==> src/rtl/exe_stage_pkg.sv <==
// Shared widths, opcodes and helpers for the execute stage.
package exe_stage_pkg;

  localparam int DSIZE = 16;
  localparam int ASIZE = 5;
  localparam int ISIZE = 16;
  localparam int CSIZE = $clog2(DSIZE);

  typedef enum logic [2:0] {
    OP_ADD = 3'b000,
    OP_SUB = 3'b001,
    OP_AND = 3'b010,
    OP_OR  = 3'b011,
    OP_XOR = 3'b100,
    OP_SLT = 3'b101,
    OP_MUL = 3'b110,
    OP_CMP = 3'b111
  } opcode_e;

  typedef enum logic {
    MUL_IDLE = 1'b0,
    MUL_BUSY = 1'b1
  } mul_state_e;

  // 01 selects the MEM forward, 10 the WB forward, anything else the regfile value.
  function automatic logic [DSIZE-1:0] fwd_mux(input logic [1:0]       sel,
                                               input logic [DSIZE-1:0] reg_val,
                                               input logic [DSIZE-1:0] mem_val,
                                               input logic [DSIZE-1:0] wb_val);
    case (sel)
      2'b01:   return mem_val;
      2'b10:   return wb_val;
      default: return reg_val;
    endcase
  endfunction

endpackage

==> src/rtl/exe_stage_if.sv <==
// ID/EXE inputs, forwarding inputs and EXE/MEM outputs of the execute stage.
interface exe_stage_if;
  import exe_stage_pkg::*;

  logic [DSIZE-1:0] rdata1_in;
  logic [DSIZE-1:0] rdata2_in;
  logic [DSIZE-1:0] imm_in;
  logic [2:0]       opcode_in;
  logic             alusrc_in;
  logic [ASIZE-1:0] waddr_in;
  logic             wen_in;
  logic             memWrite_in;
  logic             memRead_in;
  logic             memToReg_in;
  logic             branch_in;
  logic [ISIZE-1:0] PC_in;
  logic [1:0]       fwd_a_sel;
  logic [1:0]       fwd_b_sel;
  logic [DSIZE-1:0] mem_fwd_data;
  logic [DSIZE-1:0] wb_fwd_data;

  logic             stall_out;
  logic [DSIZE-1:0] alu_result_out;
  logic [DSIZE-1:0] store_data_out;
  logic [ASIZE-1:0] waddr_out;
  logic             wen_out;
  logic             memWrite_out;
  logic             memRead_out;
  logic             memToReg_out;
  logic             branch_taken_out;
  logic [ISIZE-1:0] branch_target_out;

  modport master (
    output rdata1_in, rdata2_in, imm_in, opcode_in, alusrc_in, waddr_in,
           wen_in, memWrite_in, memRead_in, memToReg_in, branch_in, PC_in,
           fwd_a_sel, fwd_b_sel, mem_fwd_data, wb_fwd_data,
    input  stall_out, alu_result_out, store_data_out, waddr_out, wen_out,
           memWrite_out, memRead_out, memToReg_out, branch_taken_out,
           branch_target_out
  );

  modport slave (
    input  rdata1_in, rdata2_in, imm_in, opcode_in, alusrc_in, waddr_in,
           wen_in, memWrite_in, memRead_in, memToReg_in, branch_in, PC_in,
           fwd_a_sel, fwd_b_sel, mem_fwd_data, wb_fwd_data,
    output stall_out, alu_result_out, store_data_out, waddr_out, wen_out,
           memWrite_out, memRead_out, memToReg_out, branch_taken_out,
           branch_target_out
  );

endinterface

==> src/rtl/exe_stage_mul_seq.sv <==
// Shift-add multiplier: one partial product per BUSY cycle, DSIZE steps after start.
// Latency: start in IDLE, done during the BUSY cycle with cnt==0; product valid combinationally then.
module exe_stage_mul_seq
  import exe_stage_pkg::*;
(
  input  logic             clk,
  input  logic             rst,
  input  logic             start,
  input  logic [DSIZE-1:0] a,
  input  logic [DSIZE-1:0] b,
  output logic             busy,
  output logic [CSIZE-1:0] cnt,
  output logic             done,
  output logic [DSIZE-1:0] product
);

  mul_state_e       state;
  logic [DSIZE-1:0] acc;
  logic [DSIZE-1:0] mcand;
  logic [DSIZE-1:0] mplier;
  logic [DSIZE-1:0] addend;

  assign addend  = mplier[0] ? mcand : '0;
  assign busy    = (state == MUL_BUSY);
  assign done    = busy && (cnt == '0);
  // Includes the step of the current cycle so the final step needs no extra register stage.
  assign product = acc + addend;

  always_ff @(posedge clk or negedge rst) begin
    if (!rst) begin
      state  <= MUL_IDLE;
      cnt    <= '0;
      acc    <= '0;
      mcand  <= '0;
      mplier <= '0;
    end else begin
      case (state)
        MUL_IDLE: begin
          if (start) begin
            state  <= MUL_BUSY;
            cnt    <= CSIZE'(DSIZE - 1);
            acc    <= '0;
            mcand  <= a;
            mplier <= b;
          end
        end
        MUL_BUSY: begin
          acc    <= product;
          mcand  <= mcand << 1;
          mplier <= mplier >> 1;
          if (cnt == '0) begin
            state <= MUL_IDLE;
          end else begin
            cnt <= cnt - 1'b1;
          end
        end
        default: state <= MUL_IDLE;
      endcase
    end
  end

endmodule

==> src/rtl/exe_stage.sv <==
// Execute stage: forwarding muxes, ALU, branch resolution and the EXE/MEM output register.
// Latency: 1 edge for ALU ops, DSIZE+1 for MUL; stall_out holds the front end during a multiply.
module exe_stage
  import exe_stage_pkg::*;
(
  input  logic       clk,
  input  logic       rst,
  exe_stage_if.slave bus
);

  logic [DSIZE-1:0] op_a;
  logic [DSIZE-1:0] b_raw;
  logic [DSIZE-1:0] op_b;
  logic [DSIZE-1:0] alu_res;
  logic [DSIZE-1:0] cmp_diff;
  logic [ISIZE-1:0] target;
  logic             squash;
  logic             is_mul;
  logic             br_taken;

  logic             mul_start;
  logic             mul_busy;
  logic             mul_done;
  logic [CSIZE-1:0] mul_cnt;
  logic [DSIZE-1:0] mul_prod;

  logic [ASIZE-1:0] mul_waddr;
  logic [DSIZE-1:0] mul_store;
  logic             mul_wen;
  logic             mul_mw;
  logic             mul_mr;
  logic             mul_m2r;

  assign op_a     = fwd_mux(bus.fwd_a_sel, bus.rdata1_in, bus.mem_fwd_data, bus.wb_fwd_data);
  assign b_raw    = fwd_mux(bus.fwd_b_sel, bus.rdata2_in, bus.mem_fwd_data, bus.wb_fwd_data);
  assign op_b     = bus.alusrc_in ? bus.imm_in : b_raw;
  assign cmp_diff = op_a - b_raw;
  assign target   = bus.PC_in + ISIZE'(1) + bus.imm_in[ISIZE-1:0];

  // A taken branch on the outputs kills whatever sits in EXE this cycle.
  assign squash    = bus.branch_taken_out;
  assign is_mul    = (bus.opcode_in == OP_MUL);
  assign br_taken  = bus.branch_in && (cmp_diff == '0);
  assign mul_start = !mul_busy && is_mul && !squash;

  assign bus.stall_out = rst && (mul_start || (mul_busy && (mul_cnt != '0)));

  always_comb begin
    alu_res = '0;
    case (opcode_e'(bus.opcode_in))
      OP_ADD:         alu_res = op_a + op_b;
      OP_SUB, OP_CMP: alu_res = op_a - op_b;
      OP_AND:         alu_res = op_a & op_b;
      OP_OR:          alu_res = op_a | op_b;
      OP_XOR:         alu_res = op_a ^ op_b;
      OP_SLT:         alu_res = {{(DSIZE-1){1'b0}}, ($signed(op_a) < $signed(op_b))};
      default:        alu_res = '0;
    endcase
  end

  exe_stage_mul_seq u_mul_seq (
    .clk     (clk),
    .rst     (rst),
    .start   (mul_start),
    .a       (op_a),
    .b       (op_b),
    .busy    (mul_busy),
    .cnt     (mul_cnt),
    .done    (mul_done),
    .product (mul_prod)
  );

  always_ff @(posedge clk or negedge rst) begin
    if (!rst) begin
      bus.alu_result_out    <= '0;
      bus.store_data_out    <= '0;
      bus.waddr_out         <= '0;
      bus.wen_out           <= 1'b0;
      bus.memWrite_out      <= 1'b0;
      bus.memRead_out       <= 1'b0;
      bus.memToReg_out      <= 1'b0;
      bus.branch_taken_out  <= 1'b0;
      bus.branch_target_out <= '0;
      mul_waddr             <= '0;
      mul_store             <= '0;
      mul_wen               <= 1'b0;
      mul_mw                <= 1'b0;
      mul_mr                <= 1'b0;
      mul_m2r               <= 1'b0;
    end else begin
      // The ID/EXE inputs may already belong to the next instruction when the product lands.
      if (mul_start) begin
        mul_waddr <= bus.waddr_in;
        mul_store <= b_raw;
        mul_wen   <= bus.wen_in;
        mul_mw    <= bus.memWrite_in;
        mul_mr    <= bus.memRead_in;
        mul_m2r   <= bus.memToReg_in;
      end

      if (mul_done) begin
        bus.alu_result_out   <= mul_prod;
        bus.store_data_out   <= mul_store;
        bus.waddr_out        <= mul_waddr;
        bus.wen_out          <= mul_wen;
        bus.memWrite_out     <= mul_mw;
        bus.memRead_out      <= mul_mr;
        bus.memToReg_out     <= mul_m2r;
        bus.branch_taken_out <= 1'b0;
      end else if (squash || mul_start || mul_busy) begin
        bus.wen_out          <= 1'b0;
        bus.memWrite_out     <= 1'b0;
        bus.memRead_out      <= 1'b0;
        bus.memToReg_out     <= 1'b0;
        bus.branch_taken_out <= 1'b0;
      end else begin
        bus.alu_result_out    <= alu_res;
        bus.store_data_out    <= b_raw;
        bus.waddr_out         <= bus.waddr_in;
        bus.wen_out           <= bus.wen_in;
        bus.memWrite_out      <= bus.memWrite_in;
        bus.memRead_out       <= bus.memRead_in;
        bus.memToReg_out      <= bus.memToReg_in;
        bus.branch_taken_out  <= br_taken;
        bus.branch_target_out <= target;
      end
    end
  end

endmodule

==> src/flat_wrapper.sv <==
// flat-port wrapper written by rule: the top's interface ports become plain ports
module exe_stage_flat import exe_stage_pkg::*;
  (clk, rst, bus_rdata1_in, bus_rdata2_in, bus_imm_in, bus_opcode_in, bus_alusrc_in, bus_waddr_in, bus_wen_in, bus_memWrite_in, bus_memRead_in, bus_memToReg_in, bus_branch_in, bus_PC_in, bus_fwd_a_sel, bus_fwd_b_sel, bus_mem_fwd_data, bus_wb_fwd_data, bus_stall_out, bus_alu_result_out, bus_store_data_out, bus_waddr_out, bus_wen_out, bus_memWrite_out, bus_memRead_out, bus_memToReg_out, bus_branch_taken_out, bus_branch_target_out);
  exe_stage_if bus_i ();
  input  logic clk;
  input  logic rst;
  input wire logic [$bits(bus_i.rdata1_in)-1:0] bus_rdata1_in;
  input wire logic [$bits(bus_i.rdata2_in)-1:0] bus_rdata2_in;
  input wire logic [$bits(bus_i.imm_in)-1:0] bus_imm_in;
  input wire logic [$bits(bus_i.opcode_in)-1:0] bus_opcode_in;
  input wire logic [$bits(bus_i.alusrc_in)-1:0] bus_alusrc_in;
  input wire logic [$bits(bus_i.waddr_in)-1:0] bus_waddr_in;
  input wire logic [$bits(bus_i.wen_in)-1:0] bus_wen_in;
  input wire logic [$bits(bus_i.memWrite_in)-1:0] bus_memWrite_in;
  input wire logic [$bits(bus_i.memRead_in)-1:0] bus_memRead_in;
  input wire logic [$bits(bus_i.memToReg_in)-1:0] bus_memToReg_in;
  input wire logic [$bits(bus_i.branch_in)-1:0] bus_branch_in;
  input wire logic [$bits(bus_i.PC_in)-1:0] bus_PC_in;
  input wire logic [$bits(bus_i.fwd_a_sel)-1:0] bus_fwd_a_sel;
  input wire logic [$bits(bus_i.fwd_b_sel)-1:0] bus_fwd_b_sel;
  input wire logic [$bits(bus_i.mem_fwd_data)-1:0] bus_mem_fwd_data;
  input wire logic [$bits(bus_i.wb_fwd_data)-1:0] bus_wb_fwd_data;
  output wire logic [$bits(bus_i.stall_out)-1:0] bus_stall_out;
  output wire logic [$bits(bus_i.alu_result_out)-1:0] bus_alu_result_out;
  output wire logic [$bits(bus_i.store_data_out)-1:0] bus_store_data_out;
  output wire logic [$bits(bus_i.waddr_out)-1:0] bus_waddr_out;
  output wire logic [$bits(bus_i.wen_out)-1:0] bus_wen_out;
  output wire logic [$bits(bus_i.memWrite_out)-1:0] bus_memWrite_out;
  output wire logic [$bits(bus_i.memRead_out)-1:0] bus_memRead_out;
  output wire logic [$bits(bus_i.memToReg_out)-1:0] bus_memToReg_out;
  output wire logic [$bits(bus_i.branch_taken_out)-1:0] bus_branch_taken_out;
  output wire logic [$bits(bus_i.branch_target_out)-1:0] bus_branch_target_out;
  assign bus_i.rdata1_in = bus_rdata1_in;
  assign bus_i.rdata2_in = bus_rdata2_in;
  assign bus_i.imm_in = bus_imm_in;
  assign bus_i.opcode_in = bus_opcode_in;
  assign bus_i.alusrc_in = bus_alusrc_in;
  assign bus_i.waddr_in = bus_waddr_in;
  assign bus_i.wen_in = bus_wen_in;
  assign bus_i.memWrite_in = bus_memWrite_in;
  assign bus_i.memRead_in = bus_memRead_in;
  assign bus_i.memToReg_in = bus_memToReg_in;
  assign bus_i.branch_in = bus_branch_in;
  assign bus_i.PC_in = bus_PC_in;
  assign bus_i.fwd_a_sel = bus_fwd_a_sel;
  assign bus_i.fwd_b_sel = bus_fwd_b_sel;
  assign bus_i.mem_fwd_data = bus_mem_fwd_data;
  assign bus_i.wb_fwd_data = bus_wb_fwd_data;
  assign bus_stall_out = bus_i.stall_out;
  assign bus_alu_result_out = bus_i.alu_result_out;
  assign bus_store_data_out = bus_i.store_data_out;
  assign bus_waddr_out = bus_i.waddr_out;
  assign bus_wen_out = bus_i.wen_out;
  assign bus_memWrite_out = bus_i.memWrite_out;
  assign bus_memRead_out = bus_i.memRead_out;
  assign bus_memToReg_out = bus_i.memToReg_out;
  assign bus_branch_taken_out = bus_i.branch_taken_out;
  assign bus_branch_target_out = bus_i.branch_target_out;
  exe_stage u_core (.clk(clk), .rst(rst), .bus(bus_i));
endmodule
==> config.mk <==
export PLATFORM = asap7
export DESIGN_NAME = exe_stage_flat
export DESIGN_NICKNAME = d
export VERILOG_FILES = /design/src/rtl/exe_stage_pkg.sv /design/src/rtl/exe_stage_if.sv /design/src/rtl/exe_stage_mul_seq.sv /design/src/rtl/exe_stage.sv /design/src/flat_wrapper.sv
export SDC_FILE = /design/constraint.sdc
export NUM_CORES = 1
export LEC_CHECK = 0
export ABC_AREA = 1
export BUFFER_PORTS_ARGS = -buffer_cell BUFx3_ASAP7_75t_R
export CAP_MARGIN = 20
export CORE_ASPECT_RATIO = 0.6
export CORE_MARGIN = 3
export CORE_UTILIZATION = 55
export CORNER = TC
export CTS_CLUSTER_DIAMETER = 15
export CTS_CLUSTER_SIZE = 24
export DETAILED_ROUTE_END_ITERATION = 6
export PLACE_DENSITY = 0.82
export SYNTH_ARGS = -nofsm -noshare
export SYNTH_HDL_FRONTEND = slang
export SYNTH_HIERARCHICAL = 1
export SYNTH_MINIMUM_KEEP_SIZE = 0
export SYNTH_SLANG_ARGS = --single-unit
==> constraint.sdc <==
# times in ps, capacitances in fF
create_clock -name clk -period 550 [get_ports clk]
set_clock_uncertainty 20 [all_clocks]
set_input_delay 27.5 -clock clk [delete_from_list [all_inputs] [get_ports clk]]
set_output_delay 27.5 -clock clk [all_outputs]
set_load 2 [all_outputs]
== Word-level counts from Yosys, hierarchy flattened ==
Cells that the tools add are included.

* Output and inout bits: 59
* Word-level logic and storage cells: 99
* Input port bits: 116
* Bits in registers: 136

* Add/subtract/negate cells: 7
* Bitwise operators: 6
* Reductions and logical operators: 18
* Eq/ne operators: 14
* Order comparisons: 1
* Multiplexer cells: 33

{| class="wikitable"
|+ Operators with widths
! cell !! number
|-
| $pmux 16 s2 || 5
|-
| $mux 16 || 9
|-
| $pmux 16 s6 || 1
|-
| $add 16x16->16 || 3
|-
| $sub 16x16->16 || 2
|-
| $add 16x1->16 const B || 1
|-
| $and 16x16->16 || 1
|-
| $logic_not 16->1 || 1
|-
| $lt 16x16->1 || 1
|-
| $or 16x16->16 || 1
|-
| $xor 16x16->16 || 1
|-
| $eq 3x3->1 const B || 4
|-
| $mux 1 || 12
|-
| $mux 5 || 2
|-
| $mux 4 || 2
|-
| $pmux 4 s2 || 1
|-
| $eq 3x2->1 const B || 2
|-
| $logic_and 1x1->1 || 6
|-
| $eq 2x1->1 const B || 2
|-
| $eq 2x2->1 const B || 2
|-
| $logic_not 4->1 || 1
|-
| $ne 2x1->1 const B || 2
|-
| $reduce_and 2->1 || 2
|-
| $reduce_bool 4->1 || 1
|-
| 9 further kinds || 14
|}

== Longest topological paths before layout ==
Gate-level depths: netlist (run 1).

* Depth after elaboration: 7
* Gate-level depth with buffers: 21
* Mapped depth without buffers: 20

== Hierarchy ==
The synthesis (run 1) kept the hierarchy.

{| class="wikitable"
|+ By module, submodules not included
! module !! instances !! sequential area each (sq um) !! area an instance (sq um) !! cells each
|-
| exe_stage || 1 || 31.464 || 152.580 || 1340
|-
| exe_stage_mul_seq || 1 || 20.091 || 56.498 || 431
|}

== Worst setup path before layout (run 1) ==
Ideal clock, no wire load.

* Kind: input-to-reg
* Start point: input port bus_fwd_b_sel[0]
* End point: register, netlist name u_core/bus.alu_result_out[11]
* Data required time: 502.8 ps
* Library setup time: 27.2 ps
* Data arrival time: 442.2 ps
* Path buffers: 2
* Stages: 19
* Setup slack: 60.6 ps
* Path through: BUFx4f XOR2x2 BUFx12f NOR2x1 OAI21x1 AND2x2 NOR2x1 FAx1 INVx1 FAx1 INVx1 OAI21x1 AOI21x1 AOI21x1 OAI21x1 XOR2x2 AO21x1 OAI21x1 OAI21x1

* Longest elaborated chain between the ends: 7
* Elaborated cells on any way between the ends: 12
* Classes of those cells: add/sub: 2; eq/ne: 2; mux: 5; bitwise: 3

{| class="wikitable"
|+ Ends and longest elaborated chain
! element !! RTL line !! text
|-
| start, declared || flat_wrapper.sv:20 || <nowiki>input wire logic [$bits(bus_i.fwd_b_sel)-1:0] bus_fwd_b_sel;</nowiki>
|-
| $eq 2x2->1 / $eq 2x1->1 (equally long branches) || exe_stage_pkg.sv:30 || <nowiki>case (sel)</nowiki>
|-
| $pmux 16 s2 * || exe_stage_pkg.sv:30 ||
|-
| $mux 16 * || exe_stage.sv:36 || <nowiki>assign op_b = bus.alusrc_in ? bus.imm_in : b_raw;</nowiki>
|-
| $sub 16x16->16 (tied with other cells) || exe_stage.sv:52 || <nowiki>OP_SUB, OP_CMP: alu_res = op_a - op_b;</nowiki>
|-
| $pmux 16 s6 * || exe_stage.sv:50 || <nowiki>case (opcode_e'(bus.opcode_in))</nowiki>
|-
| $mux 16 * || exe_stage.sv:110 || <nowiki>end else if (squash || mul_start || mul_busy) begin</nowiki>
|-
| $mux 16 * || exe_stage.sv:101 || <nowiki>if (mul_done) begin</nowiki>
|}

Mark *: on every way between the ends. The rest lies on a longest branch, timed or not. The select of a mux whose other input is x is not followed.
A chain may end at the register's enable or synchronous reset.

== Final worst setup path (run 1) ==
* Start point: input port bus_fwd_b_sel[1]
* End point: register, netlist name u_core/bus.alu_result_out[15]

* Longest elaborated chain between the ends: 7
* Elaborated cells on any way between the ends: 12
* Classes of those cells: add/sub: 2; eq/ne: 2; mux: 5; bitwise: 3

{| class="wikitable"
|+ Ends and longest elaborated chain
! element !! RTL line
|-
| $eq 2x2->1 / $eq 2x1->1 (equally long branches) || exe_stage_pkg.sv:30
|-
| $pmux 16 s2 * || exe_stage_pkg.sv:30
|-
| $mux 16 * || exe_stage.sv:36
|-
| $sub 16x16->16 (tied with other cells) || exe_stage.sv:52
|-
| $pmux 16 s6 * || exe_stage.sv:50
|-
| $mux 16 * || exe_stage.sv:110
|-
| $mux 16 * || exe_stage.sv:101
|}

Marks and branches as above.

==> metrics.txt, run 1 <==
Unique masters post-synth=45; global-route wire length before repair=8948 um; syn avg cell area=0.1181 um2; Worst Path Max Fanout=11; Worst EP required=581 ps; post-DR vias/cell=7.403; Top Ports=175; Tcrit/Tclk final=84.17%; sequential share of the synthesized area=24.66%; clk root buf=BUFx8; final hold violation count=0; initial core utilization=approximately 56%; Antenna diodes=0; die height=21.10 um; Post-DP HPWL=about 4900 um; Tmin final=~460 ps; Syn Inst Count=1771; element type at the critical path start=input port; status=finished, final reports clean; leading area contributor after synthesis=DFFASRHQNx1; DIE AREA=roughly 660 um2; drt total wl=6078 um; RSZ-0062 raised after global routing=false; Tightest Pin Transition=226.5 ps; Post-CTS Hold Fix Bufs=131; Rows=55; synthesized cell area=between 200 and 250 um2; WP data arrival=~490 ps; Yosys warning count=34; GRT overflow=0; clk buf depth=2; share of layout cells above drive strength 1=between 20 and 30%; WL/cell=between 2 and 3 um; number of global-route vias before repair=15380; static leakage=176.4 nW; worst r2r path cells=7; maximum VDD drop=about 4100 uV; Final Instance Area=247.7 um2; FMAX=2160 MHz; CTS buffer count=17; Die Span X=approximately 31 um; TritonCTS clock tree=done; Layout area overhead=18.49%; flops & latches, synth=roughly 140; Sink Count=136; Post-route DRC=0; Global Route Usage Sum=between 10% and 20%; Placed Area=230.2 um2; Pre-antenna DRT Iters=4; max-cap violation count=0; footprint of the multi-input gates=135.9 um2; Setup Buffers After CTS=0; area share of the largest cell type after synthesis=between 20 and 25%; H-Tree Depth=4; DR vias=~17000; final antenna-violating net count=0; fillcell total=1796; NumNets Final=2308; Worst-Skew Late Latency=85 ps; drt first-iter violations=around 460; Max-slew headroom=between 20% and 30%; PD cells=8633 nW/um2; fin. max-slew vios=0; HP Class=input port to asynchronous set/reset pin; endpoints failing setup=0; synth top area cells=DFFASRHQNx1, NOR2x1, NAND2x1; largest net degree at the start of global routing=71; clk slew on worst S/H paths=13 ps; path type of the worst setup path=input port to flip-flop; setup TNS=0 ps; Routability Congestion=0.6465; Storage cell area=51.55 um2; Port Buf Inserts=around 170; Core Area=372.9 um2; crit end category=flip-flop
-- cell usage after synthesis --
library cell  count
MAJx2             6
INVx4             1
AOI22x1          10
AND2x4            1
INVx1           321
BUFx6f            9
FAx1              7
INVx3             2
NAND2x1         202
AO22x2            4
OA211x2           3
XOR2x2           73
AO221x1          60
DFFASRHQNx1     136
AND3x4            1
OR2x2            10
BUFx2            43
OAI22x1           9
BUFx12f           2
BUFx5             1
OR3x1             9
TIEHIx1           2
BUFx4f            3
AOI221x1          3
AND4x1            3
NAND2x2          20
NAND3x2           1
OA22x2            1
AO32x1            5
NOR2x1          250
INVx2            17
NOR3x1            4
XNOR2x2          18
AOI21x1          77
NOR2x2           34
AND2x2           54
OAI21x1         133
XNOR2x1           1
OA21x2           39
AND3x1           14
NAND3x1          58
INVx5             1
BUFx3             8
AO21x1           99
AO22x1           16
-- power breakdown --
| part | internal [W] | total [W] | switching [W] |
|---|---|---|---|
| combinational | 0.000502 | 0.00120 | 0.000699 |
| clock | 0.000242 | 0.000400 | 0.000158 |
| sequential | 0.000449 | 0.000537 | 0.0000872 |
| total | 0.00119 | 0.00214 | 0.000944 |
-- per-layer routing --
layer | track usage (%) | up-vias | wire length [um]
M6 | 0 | 4 | 4
M2 | 25.53 | 9163 | 2045
M3 | 19.03 | 1617 | 2624
M4 | 5.391 | 176 | 1145
M7 | 0 | - | 1
M1 | - | 6326 | -
M5 | 2.984 | 8 | 256
-- area by class of cell --
cell class,count,area share [%]
Multi-Input combinational cell,1225,54.87
Sequential cell,136,20.81
Timing Repair Buffer,327,10.92
Inverter,342,6.209
Tie cell,136,2.401
Clock buffer,20,2.389
Tap cell,138,1.624
Clock inverter,12,0.7827
-- worst max-delay path: stages --
cell and delay, ps:
BUFx3 16, BUFx3 38, NOR2x2 38, NAND2x1 26, NAND2x1 18, OAI21x1 19
AND2x2 30, NOR2x1 19, FAx1 26, INVx1 24, FAx1 25, INVx1 21
OAI21x1 18, AOI21x1 18, AOI21x1 20, OAI21x1 20, AOI21x1 17, XOR2x2 29
NOR2x1 12, OAI21x1 12, NAND2x1 12
-- flip-flops by register name, summed over array words and instances, names as in the netlist, 4 cells and up --
register and cells:
u_core/bus.store_data_out 16, u_core/u_mul_seq/mplier 16, u_core/bus.branch_target_out 16, u_core/mul_waddr 5, u_core/bus.waddr_out 5, u_core/bus.alu_result_out 16, u_core/u_mul_seq/cnt 4, u_core/u_mul_seq/acc 16
u_core/u_mul_seq/mcand 16, u_core/mul_store 16
-- layout by cell type (no fill, tap or decap), types with 20 or more instances in the layout --
| master | count |
|---|---|
| AND2x2 | 54 |
| AO21x1 | 99 |
| AO221x1 | 60 |
| AOI21x1 | 77 |
| BUFx2 | 130 |
| BUFx3 | 191 |
| DFFASRHQNx1 | 136 |
| INVx1 | 320 |
| NAND2x1 | 202 |
| NAND2x2 | 20 |
| NAND3x1 | 58 |
| NOR2x1 | 250 |
| NOR2x2 | 34 |
| OA21x2 | 39 |
| OAI21x1 | 133 |
| TIEHIx1 | 136 |
| XOR2x2 | 73 |
-- per-stage QoR --
stage          utilization, %  power [W]  cells  hold slack [ps]  setup WS (ps)
3_5_place_dp            61.74   0.001689   2173            31.69          17.86
2_1_floorplan               -   0.001448   1905           -13.66          60.60
5_1_grt                 66.44   0.002203   2336           0.7092          73.57
3_3_place_gp            61.74   0.001670   2173            30.96          23.94
4_1_cts                 66.44   0.002126   2336           0.9359          80.63
6_report                66.44   0.002139   2336          0.07166          87.05
-- path summary, 6_finish.rpt --
kind / start / endpoint / slack (ps)
max in group asynchronous: rst / u_core/u_mul_seq/mcand[10] / 423
worst max-delay path: bus_fwd_b_sel[1] / u_core/bus.alu_result_out[15] / 87
worst min register to register: u_core/bus.alu_result_out[10] / u_core/bus.alu_result_out[10] / 38
worst min-delay path: rst / u_core/mul_mw / 0.07
min in group clk: bus_imm_in[1] / u_core/bus.branch_target_out[1] / 3
worst max register to register: u_core/u_mul_seq/busy / u_core/u_mul_seq/mcand[7] / 91
-- logic make-up (layout without fill, tap and decap cells) --
logic type / count (synthesis) / count (layout) / synth area share, %
buf+inv: 408 / 701 / 10.29
compound gates: 459 / 459 / 25.36
flops: 136 / 136 / 24.66
fa+ha+maj: 13 / 13 / 1.060
xor+xnor: 92 / 92 / 7.064
simple gates: 661 / 661 / 31.53
other cells: 2 / 136 / 0.04184
No activity file was read; power rests on OpenSTA's default activity.
==> run 2, diff against run 1 <==
==> constraint.sdc (replaced) <==
# times in ps, capacitances in fF
create_clock -name clk -period 460 [get_ports clk]
set_clock_uncertainty 20 [all_clocks]
set_input_delay 23 -clock clk [delete_from_list [all_inputs] [get_ports clk]]
set_output_delay 23 -clock clk [all_outputs]
set_load 2 [all_outputs]
==> metrics.txt, run 2 (synthesized netlist as in run 1, its figures left out) <==
Post-CTS Hold Fix Bufs=146 (was 131); Port Buf Inserts=174 (unchanged); element type at the critical path start=input port (unchanged); PD cells=10140 nW/um2 (was 8633 nW/um2); Final Instance Area=257.5 um2 (was 247.7 um2); flop2flop setup slack=29 ps (was 91 ps); WL/cell=2.541 um (was 2.602 um); fillcell total=1746 (was 1796); HP Class=input port to flip-flop (was input port to asynchronous set/reset pin); share of layout cells above drive strength 1=32.94% (was 29.39%); drt total wl=6213 um (was 6078 um); maximum VDD drop=5670 uV (was 4122 uV); Worst-Skew Late Latency=83 ps (was 85 ps); GRT overflow=0 (unchanged); Top Ports=175 (unchanged); number of global-route vias before repair=15810 (was 15380); RSZ-0062 raised after global routing=false (unchanged); final design utilization=69.05% (was 66.44%); fin. max-slew vios=0 (unchanged); footprint of the multi-input gates=136.2 um2 (was 135.9 um2); final hold violation count=0 (unchanged); Die Span X=31.17 um (unchanged); FMAX=about 2200 MHz; post-DR vias/cell=7.370 (was 7.403); final worst slack=9.399 ps (was 87.05 ps); Routability Congestion=0.6391 (was 0.6465); family with the most delay on the worst path=buffers and inverters (was simple AND/OR/NAND/NOR gates); clk slew on worst S/H paths=13 ps (about the same); crit-path cells=BUFx2, BUFx3, BUFx2, OR2x2, FAx1, INVx1, FAx1, INVx1, FAx1, OAI21x1, OAI21x1, BUFx2, INVx1, AO21x1, NAND3x1, AOI22x1, BUFx2, NAND2x1, BUFx2, NAND2x1, OAI22x1, BUFx2 (was BUFx3, BUFx3, NOR2x2, NAND2x1, NAND2x1, OAI21x1, AND2x2, NOR2x1, FAx1, INVx1, FAx1, INVx1, OAI21x1, AOI21x1, AOI21x1, OAI21x1, AOI21x1, XOR2x2, NOR2x1, OAI21x1, NAND2x1); global-route wire length before repair=9165 um (was 8948 um); Max stage delay on crit path=38 ps (about the same); quantity of gates resized following cts=0; Tightest Pin Transition=243.8 ps (was 226.5 ps); total power draw=0.002610 W (was 0.002139 W); final antenna-violating net count=0 (unchanged); crit end category=flip-flop (unchanged); endpoints failing setup=0 (unchanged); die height=21.10 um (unchanged); max-cap violation count=0 (unchanged); Tmin final=450.6 ps; NumNets Final=2417 (was 2308); static leakage=188.8 nW (was 176.4 nW); DR vias=18020 (was 17290); Post-DP HPWL=4879 um (was 4863 um); Placed Area=239.0 um2 (was 230.2 um2); WP data arrival=489 ps (was 494 ps); Rows=55 (unchanged); largest net degree at the start of global routing=93 (was 71); Max-slew headroom=23.82% (was 29.22%); most frequent cell on the critical path=BUFx2 (was OAI21x1); path type of the worst setup path=input port to flip-flop (unchanged); Layout area overhead=23.15% (was 18.49%); Sink Count=136 (unchanged); clk buf depth=2 (unchanged); Worst Path Max Fanout=2 (was 11); status=finished, final reports clean (unchanged); drt first-iter violations=427 (was 461); H-Tree Depth=4 (unchanged); Placement Setup Slack=-4.187 ps (was 17.86 ps); Pre-antenna DRT Iters=4 (unchanged); Antenna diodes=0 (unchanged); Setup Buffers After CTS=0 (unchanged); Post-route DRC=0 (unchanged); commonest non-fill, non-tap cell in the layout=INVx1 (unchanged); Tcrit/Tclk final=97.96%; Storage cell area=51.55 um2 (unchanged); initial core utilization=56.07% (unchanged); Global Route Usage Sum=11.04% (was 10.76%); most frequent cells in the layout=INVx1, BUFx3, NOR2x1, NAND2x1, BUFx2 (was INVx1, NOR2x1, NAND2x1, BUFx3); Core Area=372.9 um2 (unchanged); clk root buf=BUFx8 (unchanged); CTS buffer count=17 (unchanged); slowest cell on the critical path=FAx1 (was NOR2x2); Worst EP required=499 ps (was 581 ps); DIE AREA=657.7 um2 (unchanged); CP Buf/Inv Count=10 (was 4); TritonCTS clock tree=done (unchanged)
==> run 2: changes by cell type in the layout (fill, tap and decap cells not counted), sizes merged <==
cell | before | now
BUF | 347 | 455
INV | 351 | 352
==> run 2: area by class of cell <==
type	count	share of cell area [%]
clock buffer	19	2.197
clock inverter	13	0.7814
inverter	342	5.991
multi-input combinational	1225	52.90
sequential	136	20.02
tap	138	1.563
tie	136	2.310
timing repair buffer	436	14.23
==> run 2: final timing paths <==
check                                         startpoint                          endpoint  cells after the start
setup / recovery                            bus_PC_in[0]  u_core/bus.branch_target_out[10]                     22
hold / removal                          bus_rdata1_in[0]         u_core/u_mul_seq/mcand[0]                      6
setup reg to reg              u_core/u_mul_seq/mplier[0]      u_core/bus.alu_result_out[9]                     12
hold reg to reg            u_core/bus.alu_result_out[10]     u_core/bus.alu_result_out[10]                      1
max in group asynchronous                            rst          u_core/u_mul_seq/acc[12]                      6
min in group asynchronous                            rst  u_core/bus.branch_target_out[11]                      6
==> run 2: power breakdown <==
part           total [W]  leakage, nW  switching (W)  internal (W)
Sequential      0.000645         22.1       0.000107      0.000537
Combinational    0.00149          156       0.000850      0.000644
Clock           0.000471         10.6       0.000193      0.000278
==> run 2: worst register-to-register path, stage delays in order, from the launching register on <==
cell and delay (ps):
DFFASRHQNx1 90, BUFx6f 44, INVx5 28, AND3x4 37, NOR2x2 19, NAND2x1 27, NOR2x1 21, AO21x1 29
XNOR2x1 30, INVx1 14, OA21x2 25, OAI21x1 14, OAI21x1 9
==> run 2: stage by stage <==
step	std cells	TNS, ps	hold WS [ps]
after floorplan	1905	-30.05	-18.16
after global placement	2265	-0.6898	26.27
after detailed placement	2265	-15.72	26.57
after CTS	2443	0	0.2393
after global routing	2445	0	0.3321
final	2445	0	3.188
==> run 2: per-layer routing <==
layer / vias up / global-route usage, % / wire length, um
M1: 6544 / - / -
M2: 9511 / 25.75 / 2005
M3: 1771 / 19.82 / 2696
M4: 183 / 5.879 / 1248
M5: 8 / 2.782 / 255
M6: 2 / 0.01830 / 3
M7: - / 0.06754 / 3
==> run 3, diff against run 2 <==
--- a/config.mk
+++ b/config.mk
@@ -6,14 +6,13 @@
 export NUM_CORES = 1
 export LEC_CHECK = 0
 export ABC_AREA = 1
-export BUFFER_PORTS_ARGS = -buffer_cell BUFx3_ASAP7_75t_R
+export BUFFER_PORTS_ARGS = -buffer_cell BUFx2_ASAP7_75t_R
 export CAP_MARGIN = 20
 export CORE_ASPECT_RATIO = 0.6
 export CORE_MARGIN = 3
 export CORE_UTILIZATION = 55
 export CORNER = TC
 export CTS_CLUSTER_DIAMETER = 15
-export CTS_CLUSTER_SIZE = 24
 export DETAILED_ROUTE_END_ITERATION = 6
 export PLACE_DENSITY = 0.82
 export SYNTH_ARGS = -nofsm -noshare
==> metrics.txt, run 3 (synthesized netlist as in run 1, its figures left out) <==
Sink Count=136 (unchanged); worst hold endpoint=u_core/bus.branch_target_out[3] (was u_core/u_mul_seq/mcand[0]); endpoints failing setup=0 (unchanged); WHS Path Cells=5 (was 6); WL/cell=2.536 um (was 2.541 um); Worst R2R Start=u_core/u_mul_seq/mplier[0] (unchanged); M2 WL=2033 um (was 2005 um); die height=21.10 um (unchanged); fin. max-slew vios=0 (unchanged); NetSw=0.001148 W (was 0.001150 W); static leakage=183.6 nW (was 188.8 nW); max-cap violation count=0 (unchanged); DR vias=18060 (was 18020); Max-slew headroom=37.57% (was 23.82%); worst hold path startpoint=bus_imm_in[3] (was bus_rdata1_in[0]); Placed Area=238.0 um2 (was 239.0 um2); Pre-antenna DRT Iters=4 (unchanged); M2 Use GR=25.85% (was 25.75%); drt first-iter violations=402 (was 427); Top Ports=175 (unchanged); flop2flop setup slack=27 ps (was 29 ps); final worst slack=26.80 ps (was 9.399 ps); commonest non-fill, non-tap cell in the layout=INVx1 (unchanged); M3 WL post-DR=2664 um (was 2696 um); Antenna diodes=0 (unchanged); WP data arrival=481 ps (was 489 ps); GRT overflow=0 (unchanged); busiest metal layer after global routing=M2 (unchanged); most frequent cells in the layout=INVx1, BUFx2, NOR2x1, NAND2x1 (was INVx1, BUFx3, NOR2x1, NAND2x1, BUFx2); Routability Congestion=0.6374 (was 0.6391); post-DR vias/cell=7.370 (about the same); PD cells=10080 nW/um2 (was 10140 nW/um2); FMAX=2308 MHz (was 2219 MHz); WL M4=1250 um (was 1248 um); register share of total power=25.0% (was 24.7%); grt M3 use=19.54% (was 19.82%); Tmin final=433.2 ps (was 450.6 ps); Placed Instances=2281 (was 2265); routing usage on M4=5.751% (was 5.879%); Global Route Usage Sum=10.99% (was 11.04%); initial core utilization=56.07% (unchanged); path type of the worst setup path=input port to flip-flop (unchanged); Setup Buffers After CTS=0 (unchanged); Post-DP HPWL=4927 um (was 4879 um); Final Instance Area=255.6 um2 (was 257.5 um2); Tightest Pin Transition=199.8 ps (was 243.8 ps); r2r endpoint=u_core/bus.alu_result_out[10] (was u_core/bus.alu_result_out[9]); switching share of power=44.54% (was 44.06%); Post-route DRC=0 (unchanged); Cell Int Power=0.001429 W (was 0.001460 W); clock network power share=18.1% (was 18.0%); RSZ-0062 raised after global routing=false (unchanged); global-route wire length before repair=9160 um (was 9165 um); Final Non-Filler Cells=2451 (was 2445); clk slew on worst S/H paths=13 ps (about the same); worst r2r path cells=12 (unchanged); crit end category=flip-flop (unchanged); Worst EP required=508 ps (was 499 ps); Worst-Skew Late Latency=84 ps (was 83 ps); NumNets Final=2423 (was 2417); Tcrit/Tclk final=94.17% (was 97.96%); Core Area=372.9 um2 (unchanged); element type at the critical path start=input port (unchanged); Die Span X=31.17 um (unchanged); clk buf depth=2 (unchanged); total power draw=0.002577 W (was 0.002610 W); DIE AREA=657.7 um2 (unchanged); Rows=55 (unchanged); Worst Path Max Fanout=2 (unchanged); Port Buf Inserts=174 (unchanged); HP Class=input port to flip-flop (unchanged); largest net degree at the start of global routing=76 (was 93); TritonCTS clock tree=done (unchanged); CTS buffer count=17 (unchanged); drt total wl=6216 um (was 6213 um); Logic pwr share=56.9% (was 57.3%); Layout area overhead=22.23% (was 23.15%); maximum VDD drop=4987 uV (was 5670 uV); Placement Setup Slack=-8.106 ps (was -4.187 ps); status=finished, final reports clean (unchanged); clk root buf=BUFx8 (unchanged); H-Tree Depth=4 (unchanged); final antenna-violating net count=0 (unchanged); share of layout cells above drive strength 1=33.12% (was 32.94%); number of global-route vias before repair=15970 (was 15810); final hold violation count=0 (unchanged)
==> run 3: cell count changes in the layout (fill, tap and decap cells not counted), sizes merged <==
cell	delta
BUF	+6
==> run 3: metrics by stage <==
step / hold WS (ps) / setup TNS, ps / util (%)
2_1_floorplan: -18.16 / -30.05 / -
6_report: 3.475 / 0 / 68.54
3_3_place_gp: 9.533 / -12.95 / 63.82
5_1_grt: 1.518 / 0 / 68.54
4_1_cts: 0.3275 / 0 / 68.54
3_5_place_dp: 9.694 / -38.06 / 63.82
==> run 3: routing by layer <==
metal	part of all wire [%]	vias to the layer above
M3	43	1820
M4	20	200
M5	4.2	6
M2	33	9479
M7	0.016	-
M6	0.080	2
M1	-	6557
==> run 3: worst max-delay path by stage <==
stage	start	endpoint	slack, ps	depth (start not counted)
after floorplan	bus_fwd_b_sel[1]	u_core/bus.alu_result_out[11]	-11	19
after global placement	bus_fwd_b_sel[1]	u_core/bus.alu_result_out[15]	-5	21
after detailed placement	bus_fwd_b_sel[1]	u_core/bus.alu_result_out[9]	-8	21
after CTS	u_core/u_mul_seq/mplier[0]	u_core/bus.alu_result_out[13]	30	14
after global routing	u_core/u_mul_seq/mplier[0]	u_core/bus.alu_result_out[12]	12	13
final	bus_PC_in[0]	u_core/bus.branch_target_out[12]	27	21
==> run 3: timing repair <==
action	in CTS	in global routing
endpoints found under the hold margin	175	0
hold buffers	138	0
gates resized for setup	0	0
==> run 3: power by group through the flow <==
stage	clock network (W)	registers [W]	logic [W]
after floorplan	0	0.000629	0.00110
after global placement	0	0.000645	0.00138
after detailed placement	0	0.000647	0.00140
after CTS	0.000464	0.000642	0.00145
after global routing	0.000477	0.000652	0.00152
final	0.000465	0.000645	0.00147
==> run 3: critical path, cell delays in order <==
cell and delay (ps):
BUFx2 15, BUFx2 17, BUFx2 20, OR2x2 27, FAx1 23, INVx1 18, FAx1 36, INVx1 21
FAx1 37, OAI21x1 18, OAI21x1 10, BUFx2 21, INVx1 11, AO21x1 29, NAND3x1 20, AOI22x1 12
BUFx2 24, NAND2x1 15, AO21x1 23, XNOR2x2 35, AO21x1 21
==> run 3: area by class of cell <==
cell class                 count  area, um2
inverter                     342      15.43
tie                          136      5.949
clock buffer                  19      5.584
clock inverter                13      1.954
sequential                   136      51.55
timing repair buffer         442      34.85
fill                        1731      117.3
multi-input combinational   1225      136.2
tap                          138      4.024
